`src/rtl/timer_pkg.sv`:
```
// Shared constants for the timer counting stage: widths, divider limit and
// the bit positions of the TDR0/TDR1 halves within the 64-bit counter.
package timer_pkg;

  localparam int CNT_W   = 64;
  localparam int PSC_W   = 8;
  localparam int DIV_MAX = 8;

  localparam int HALF_W   = CNT_W / 2;
  localparam int TDR0_LSB = 0;
  localparam int TDR1_LSB = HALF_W;

endpackage : timer_pkg

```
`src/rtl/timer_prescaler.sv`:
```
// Clock-divider prescaler: produces a one-cycle count tick every 2^div_val
// active cycles, or every active cycle when the divider is disabled.
module timer_prescaler
  import timer_pkg::*;
#(
  parameter int P_PSC_W   = PSC_W,
  parameter int P_DIV_MAX = DIV_MAX
) (
  input  logic       clk,
  input  logic       rst_n,
  input  logic       active,
  input  logic       timer_en,
  input  logic       div_en,
  input  logic [3:0] div_val,
  output logic       tick
);

  logic [3:0]         w_div_eff;
  logic [P_PSC_W-1:0] w_limit;
  logic               w_at_limit;
  logic [P_PSC_W-1:0] r_psc;

  // Out-of-range exponents fall back to the largest legal divider.
  assign w_div_eff  = (div_val > 4'(P_DIV_MAX)) ? 4'(P_DIV_MAX) : div_val;
  assign w_limit    = ~({P_PSC_W{1'b1}} << w_div_eff);
  // >= also recovers cleanly if div_val shrinks while the prescaler is mid-period.
  assign w_at_limit = (r_psc >= w_limit);

  assign tick = active & (~div_en | w_at_limit);

  always_ff @(posedge clk) begin
    if (!rst_n) begin
      r_psc <= '0;
    end else if (!timer_en || !div_en) begin
      r_psc <= '0;
    end else if (active) begin
      r_psc <= w_at_limit ? '0 : r_psc + 1'b1;
    end
  end

endmodule : timer_prescaler

```
`src/rtl/timer_counter.sv`:
```
// 64-bit free-running counter with prescaled tick, one-cycle-late TDR half
// reloads, registered compare-match and debug-halt acknowledge.
module timer_counter
  import timer_pkg::*;
#(
  parameter int CNT_W   = timer_pkg::CNT_W,
  parameter int PSC_W   = timer_pkg::PSC_W,
  parameter int DIV_MAX = timer_pkg::DIV_MAX
) (
  input  logic             clk,
  input  logic             rst_n,
  input  logic             timer_en,
  input  logic             div_en,
  input  logic [3:0]       div_val,
  input  logic             halt_req,
  input  logic             dbg_mode,
  input  logic [CNT_W-1:0] TDR,
  input  logic             tdr0_wr_en,
  input  logic             tdr1_wr_en,
  input  logic [CNT_W-1:0] tcmp,
  output logic [CNT_W-1:0] cnt_val,
  output logic             cmp_match,
  output logic             halt_ack
);

  logic             r_halt_ack;
  logic             r_ld0;
  logic             r_ld1;
  logic             r_cmp_match;
  logic [CNT_W-1:0] r_cnt;
  logic [CNT_W-1:0] w_cnt_next;
  logic             w_active;
  logic             w_tick;

  assign w_active = timer_en & ~r_halt_ack;

  timer_prescaler #(
    .P_PSC_W   (PSC_W),
    .P_DIV_MAX (DIV_MAX)
  ) u_prescaler (
    .clk      (clk),
    .rst_n    (rst_n),
    .active   (w_active),
    .timer_en (timer_en),
    .div_en   (div_en),
    .div_val  (div_val),
    .tick     (w_tick)
  );

  // Increment first so a lone ld0 still lets the pre-load lower-half carry
  // reach the upper half; loaded halves then override the sum.
  always_comb begin
    w_cnt_next = r_cnt + {{(CNT_W-1){1'b0}}, w_tick};
    if (r_ld0) w_cnt_next[TDR0_LSB +: HALF_W] = TDR[TDR0_LSB +: HALF_W];
    if (r_ld1) w_cnt_next[TDR1_LSB +: HALF_W] = TDR[TDR1_LSB +: HALF_W];
  end

  always_ff @(posedge clk) begin
    if (!rst_n) begin
      r_halt_ack  <= 1'b0;
      r_ld0       <= 1'b0;
      r_ld1       <= 1'b0;
      r_cmp_match <= 1'b0;
      r_cnt       <= '0;
    end else begin
      r_halt_ack  <= halt_req & dbg_mode;
      r_ld0       <= tdr0_wr_en;
      r_ld1       <= tdr1_wr_en;
      r_cmp_match <= (r_cnt == tcmp);
      r_cnt       <= w_cnt_next;
    end
  end

  assign cnt_val   = r_cnt;
  assign cmp_match = r_cmp_match;
  assign halt_ack  = r_halt_ack;

endmodule : timer_counter
```
`config.mk`:
```
export PLATFORM = ihp-sg13g2
export DESIGN_NAME = timer_counter
export DESIGN_NICKNAME = d
export VERILOG_FILES = /design/src/rtl/timer_pkg.sv /design/src/rtl/timer_prescaler.sv /design/src/rtl/timer_counter.sv
export SDC_FILE = /design/constraint.sdc
export NUM_CORES = 1
export LEC_CHECK = 0
export BUFFER_PORTS_ARGS = -buffer_cell sg13g2_buf_2
export CORE_MARGIN = 20
export CORE_UTILIZATION = 49
export CTS_BUF_LIST = sg13g2_buf_8
export CTS_CLUSTER_DIAMETER = 120
export DETAILED_ROUTE_END_ITERATION = 8
export PLACE_DENSITY = 0.77
export SYNTH_ARGS = -nofsm -noshare
export SYNTH_HDL_FRONTEND = slang
export SYNTH_SLANG_ARGS = --single-unit
```
`constraint.sdc`:
```
create_clock -name clk -period 1.7 [get_ports clk]
set_input_delay 0.085 -clock clk [delete_from_list [all_inputs] [get_ports clk]]
set_output_delay 0.085 -clock clk [all_outputs]
set_load 0.01 [all_outputs]
```
==> reports/results.tsv, run 1 <==
metric	value	unit
outcome	finished, violations left	
violations	max-fanout violations	
synthMuxAreaShare	0.550	%
clk_latency	0.23	ns
ir_drop	8.12	mV
fmax	614	MHz
synthesis.area	0.00990	mm2
cap_violations	0	
fin_util	69.2	%
pwr-share-comb	15.5	%
synthTopCellsByArea	dfrbpq_1 38%, xnor2_1 12%, o21ai_1 6.6%, a21oi_1 5.4%, nor4_1 4.6%	
grt.total_usage	11.6	%
power.net_switching	942	uW
nWellTaps	0	
drive_gt1_share	24.4	%
fin_tns_setup	0	ns
drv_fanout	1	
critPathArrivalTime	1.72	ns
synth_compound_area_share	14.8	%
cts_tree	done	
gr-total-overflow	0	
cts_root_buffer	buf_8	
yosysWarnings	1	
grt_pass1_vias	6109	
avgSynthCellArea	14.6	um2
total_power	4520	uW
synth_ff_type	dfrbpq_1	
fp.dieH	182	um
synth.top_cells.by_count	81 x xnor2_1, 76 x dfrbpq_1, 72 x o21ai_1	
drv_slew	0	
post-route-drc-count	0	
ys_seq_area_share	37.6	%
syn2layout_area_growth	34.7	%
hold_viol	0	
path_class	reg -> reg	
cp.required	1.79	ns
dp_hpwl	24.6	mm
fin_ws	0.0721	ns
antenna_found_initial	0	
die_w	182	um
place.gp.congestion	0.590	
path_clk_slew	0.03	ns
antenna_left	0	
p_seq_share	57.4	%
wl_per_cell	28.1	um
cts_sinks	76	
rsz0062_at_grt	true	
ys_types	34	
dieArea	0.0332	mm2
viasPerCell	5.88	
wl	29.5	mm
clockBufferDepth	2	
start_util	51.4	%
finClkSkew	0.00732	ns
drtPass1Iterations	5	
numCtsBuffers	17	
min_period	1.63	ns
finalSetupViolations	0	
ys_ff_latch	76	
netlist.area_leader.share	37.6	%
p_sw_share	20.8	%
hold_path_class	in -> reg	
critPathMaxFanout	6	
htreeDepth	4	
ioPinCount	206	
fin_nets	1187	
slew_headroom	87.0	%
power_density	339	mW/mm2
finalCritPeriodShare	95.8	%
tightest_slew	0.327	ns
synth_comb_area_leader	simple AND/OR/NAND/NOR gates	
synth_top_area_cell	dfrbpq_1	
rows	36	
core	0.0193	mm2
grt_start_max_net_pins	17	
crit_path_end_kind	flop	
drt-initial-drc-count	418	
antenna_cells	0	
p_leak	0.431	uW
vias	6168	
synth.most_common_cell	xnor2_1	
p_int	3580	uW
portBuffers	205	
synth-xor-area-share	16.0	%
dp_slack	0.0000476	ns
clock_power_share	27.1	%
synth_simple_gate_area_share	23.2	%
grt_pass1_wl	43.2	mm
start_kind	flop	
syn_inst	679	
-- what timing repair did --
action / in CTS / in global routing
hold buffers: 1 / 2
resized for setup: 0 / 18
setup buffers: 0 / 10
endpoints found under the setup margin: 0 / 37
endpoints found under the hold margin: 1 / 1
-- cell type report --
cell class | count | area, um2
fillers | 1026 | 5930
multi-input cells | 499 | 5490
flip-flops and latches | 76 | 3730
repair buffers | 334 | 2910
tie cells | 76 | 552
clock buffers | 17 | 401
inverters | 43 | 234
clock inverters | 4 | 21.8
-- power by group through the flow --
stage | Combinational [uW] | Sequential (uW) | Clock (uW)
floorplan | 304 | 2640 | 0
global route | 761 | 2600 | 1300
finish | 699 | 2590 | 1230
CTS | 683 | 2590 | 1250
global placement | 670 | 2610 | 0
detailed placement | 678 | 2610 | 0
-- worst max-delay path: stages, from the launching register on --
cell      delay (ns)
dfrbpq_1        0.19
inv_1           0.08
a221oi_1        0.20
nand3b_1        0.20
buf_1           0.11
nand4_1         0.13
buf_4           0.14
buf_1           0.10
nor4_2          0.13
xnor2_1         0.13
a21oi_1         0.09
-- metrics by stage --
step	cells	area, um2	hold WS [ns]
final	1049	13300	0.0266
after global routing	1049	13300	0.0108
after CTS	1037	13100	0.00312
after detailed placement	1015	12700	0.241
after global placement	1015	12700	0.241
after floorplan	754	10400	0.175
-- path summary, 6_finish.rpt --
| path | startpoint | endpoint | slack [ns] | depth (start not counted) |
|---|---|---|---|---|
| hold reg to reg | u_prescaler.r_psc[3]$_SDFFE_PP0P_ | u_prescaler.r_psc[3]$_SDFFE_PP0P_ | 0.37 | 2 |
| setup reg to reg | u_prescaler.r_psc[6]$_SDFFE_PP0P_ | cnt_val[11]$_SDFF_PN0_ | 0.07 | 10 |
| setup / recovery | u_prescaler.r_psc[6]$_SDFFE_PP0P_ | cnt_val[11]$_SDFF_PN0_ | 0.07 | 10 |
| hold / removal | tdr0_wr_en | r_ld0$_SDFF_PN0_ | 0.03 | 2 |
-- sequential cells by signal, indices dropped and copies added (netlist names) --
register	count
halt_ack	1
cmp_match	1
r_ld1	1
r_ld0	1
u_prescaler.r_psc	8
cnt_val	64
-- layout by cell type, fill, tap and decap left out, drive strengths merged, types with 5 or more instances in the layout --
master and count:
nand4 27, o21ai 72, nand2 25, nand3 30
or2 9, nor2 22, xnor2 81, a22oi 14
and4 11, a21oi 59, dfrbpq 76, inv 47
nor3 32, xor2 28, nor4 43, and2 10
buf 348, a21o 5, tiehi 76, nor2b 7
nand2b 8
-- layer usage --
metal   part of all wire (%)  vias to the layer above  wire length, um  global-route usage [%]
Metal1                     -                     3104                -                       -
Metal2                    51                     2827            15100                    29.7
Metal3                    44                      237            12900                    18.2
Metal4                   5.1                        0             1500                       0
Metal5                     0                        -                0                       0
-- cells by family (layout without fill, tap and decap cells) --
| group | count (synthesis) | after routing |
|---|---|---|
| compound gates | 154 | 154 |
| flops | 76 | 76 |
| mux | 3 | 3 |
| xor+xnor | 109 | 109 |
| other cells | 1 | 76 |
| buf+inv | 103 | 398 |
| simple gates | 233 | 233 |
Power figures use the tool's default switching activity.
==> run 2, diff against run 1 <==
--- a/config.mk
+++ b/config.mk
@@ -7,11 +7,11 @@
 export LEC_CHECK = 0
 export BUFFER_PORTS_ARGS = -buffer_cell sg13g2_buf_2
 export CORE_MARGIN = 20
-export CORE_UTILIZATION = 49
-export CTS_BUF_LIST = sg13g2_buf_8
+export CORE_UTILIZATION = 48
 export CTS_CLUSTER_DIAMETER = 120
 export DETAILED_ROUTE_END_ITERATION = 8
-export PLACE_DENSITY = 0.77
+export PLACE_DENSITY = 0.75
+export SLEW_MARGIN = 20
 export SYNTH_ARGS = -nofsm -noshare
 export SYNTH_HDL_FRONTEND = slang
 export SYNTH_SLANG_ARGS = --single-unit
==> run 2 against run 1 <==
Against the previous run: the flow still finishes with violations (max-fanout violations); sequential power barely moved; first-iteration DRC count fell by 3.6%; count of clock-buffer cells in the layout did not move; maximum frequency fell by 3.5%; clock skew fell by 0.00054 ns; highest routed layer is now Metal5.
==> reports/results.tsv, run 2 (synthesized netlist as in run 1, its figures left out) <==
metric	value	unit	change
gr-total-overflow	0		unchanged
drv_slew	0		unchanged
critical-path-top-delay-family	simple AND/OR/NAND/NOR gates		
ir_drop	4.13	mV	-49%
min_period	1.69	ns	+0.0597 ns
slew_headroom	86.4	%	-0.56 points
cp_num_buf_inv	2		-2
viasPerCell	5.77		-1.8%
cp.required	1.86	ns	+0.07 ns
violations	max-fanout violations		
fill_cells	942		-8.2%
cp_slowest_cell	nand4_1		
post-route-drc-count	0		unchanged
wl_per_cell	28.2	um	+0.22%
grt_start_max_net_pins	17		unchanged
worst_path_largest_cell_delay	0.26	ns	+0.06 ns
grt_pass1_wl	43.5	mm	+0.77%
multi_input_area	0.00559	mm2	+1.9%
clk_latency	0.29	ns	+0.06 ns
nWellTaps	0		unchanged
crit_path_end_kind	flop		
fin_nets	1234		+4.0%
dieArea	0.0337	mm2	+1.6%
path_clk_slew	0.03	ns	about the same
total_power	5400	uW	+19%
critPathArrivalTime	1.85	ns	+0.13 ns
busiest_layer	Metal2		
dp_hpwl	24.5	mm	-0.15%
portBuffers	205		unchanged
drive_gt1_share	23.7	%	-0.68 points
finClkSkew	0.00679	ns	-0.000538 ns
wl	30.9	mm	+4.7%
final_cell_mix	210 x buf_2, 118 x buf_1, 81 x xnor2_1		
vias	6329		+2.6%
stdcell_area	0.0145	mm2	+8.9%
cp_cell_sequence	inv_1 > a221oi_1 > nand3b_1 > nand4_1 > buf_1 > nor4_1 > xnor2_1 > a21oi_1		
outcome	finished, violations left		
p_leak	0.445	uW	+3.1%
hold_path_class	in -> reg		
path_class	reg -> reg		
fin_cells	1096		+4.5%
cts_sinks	76		unchanged
power_density	372	mW/mm2	+9.7%
metal3_usage	17.4	%	-0.75 points
tightest_slew	0.341	ns	+0.0139 ns
ioPinCount	206		unchanged
grt_pass1_vias	6051		-0.95%
drt-initial-drc-count	403		-3.6%
core	0.0200	mm2	+3.8%
finalCritPeriodShare	99.3	%	+3.5 points
cts_tree	done		
start_util	49.5	%	-1.9 points
placed_area	0.0126	mm2	about the same
rows	37		+2.8%
clockBufferDepth	2		unchanged
syn2layout_area_growth	46.7	%	
htreeDepth	4		unchanged
fp.dieH	184	um	+0.81%
finalSetupViolations	0		unchanged
antenna_found_initial	0		unchanged
numCtsBuffers	17		unchanged
fmax	593	MHz	-3.5%
use_metal4	1.07	%	+1.1 points
grt.total_usage	11.7	%	+0.045 points
largest_reg_flops	64		unchanged
cts_root_buffer	buf_8		
dp.cells	1012		-0.30%
drtPass1Iterations	4		-1
final_common_cell	buf_2		
antenna_cells	0		unchanged
critPathMaxFanout	7		+1
start_kind	flop		
cap_violations	0		unchanged
hold_viol	0		unchanged
rsz0062_at_grt	true		
ff_latch_area	0.00373	mm2	about the same
place.gp.congestion	0.591		+0.12%
drv_fanout	1		unchanged
antenna_left	0		unchanged
grt_use_metal2	29.8	%	+0.12 points
die_w	184	um	+0.81%
## run 2: worst paths after layout
| check | endpoint | depth (start not counted) | start | slack [ns] |
|---|---|---|---|---|
| max | cnt_val[11]$_SDFF_PN0_ | 8 | u_prescaler.r_psc[7]$_SDFFE_PP0P_ | 0.01 |
| min | cnt_val[50]$_SDFF_PN0_ | 3 | TDR[50] | 0.01 |
| max reg2reg | cnt_val[11]$_SDFF_PN0_ | 8 | u_prescaler.r_psc[7]$_SDFFE_PP0P_ | 0.01 |
| min reg2reg | cnt_val[12]$_SDFF_PN0_ | 2 | r_ld0$_SDFF_PN0_ | 0.35 |
## run 2: timing repair
item,in CTS,in global routing
endpoints found under the hold margin,42,4
hold buffers,43,4
setup endpoints to repair,2,51
pin swaps,1,16
setup buffers,1,15
gates resized for setup,1,21
## run 2: final cells by class
| class | count | share of cell area (%) |
|---|---|---|
| Tie cell | 76 | 3.80 |
| Timing Repair Buffer | 381 | 25.1 |
| Inverter | 43 | 1.61 |
| Clock inverter | 4 | 0.150 |
| Multi-Input combinational cell | 499 | 38.5 |
| Clock buffer | 17 | 5.16 |
| Sequential cell | 76 | 25.7 |
## run 2: where the power goes
group | switching [uW] | internal, uW
clock | 617 | 1410
sequential | 57.8 | 2540
combinational | 412 | 357
## run 2: metrics by stage
stage	util [%]	worst slack (ns)	setup TNS (ns)	hold slack (ns)
after global routing	72.6	-0.0673	-0.592	0.00573
after CTS	70.7	0.0170	0	0.000173
after global placement	63.2	0.0464	0	0.242
after floorplan	-	0.0126	0	0.175
final	72.6	0.0123	0	0.00967
after detailed placement	63.2	0.0285	0	0.242
## run 2: per-layer routing
layer / wire length (um) / vias up / share of wire (%)
Metal1: - / 3210 / -
Metal2: 15900 / 2866 / 52
Metal3: 12900 / 251 / 42
Metal4: 2090 / 2 / 6.8
Metal5: 3 / - / 0.0097
## run 2: worst min-delay path: cells and delay by family
kind                   cells  cell delay, ns
buffers and inverters      1            0.06
AO/OA/AOI/OAI              2            0.12
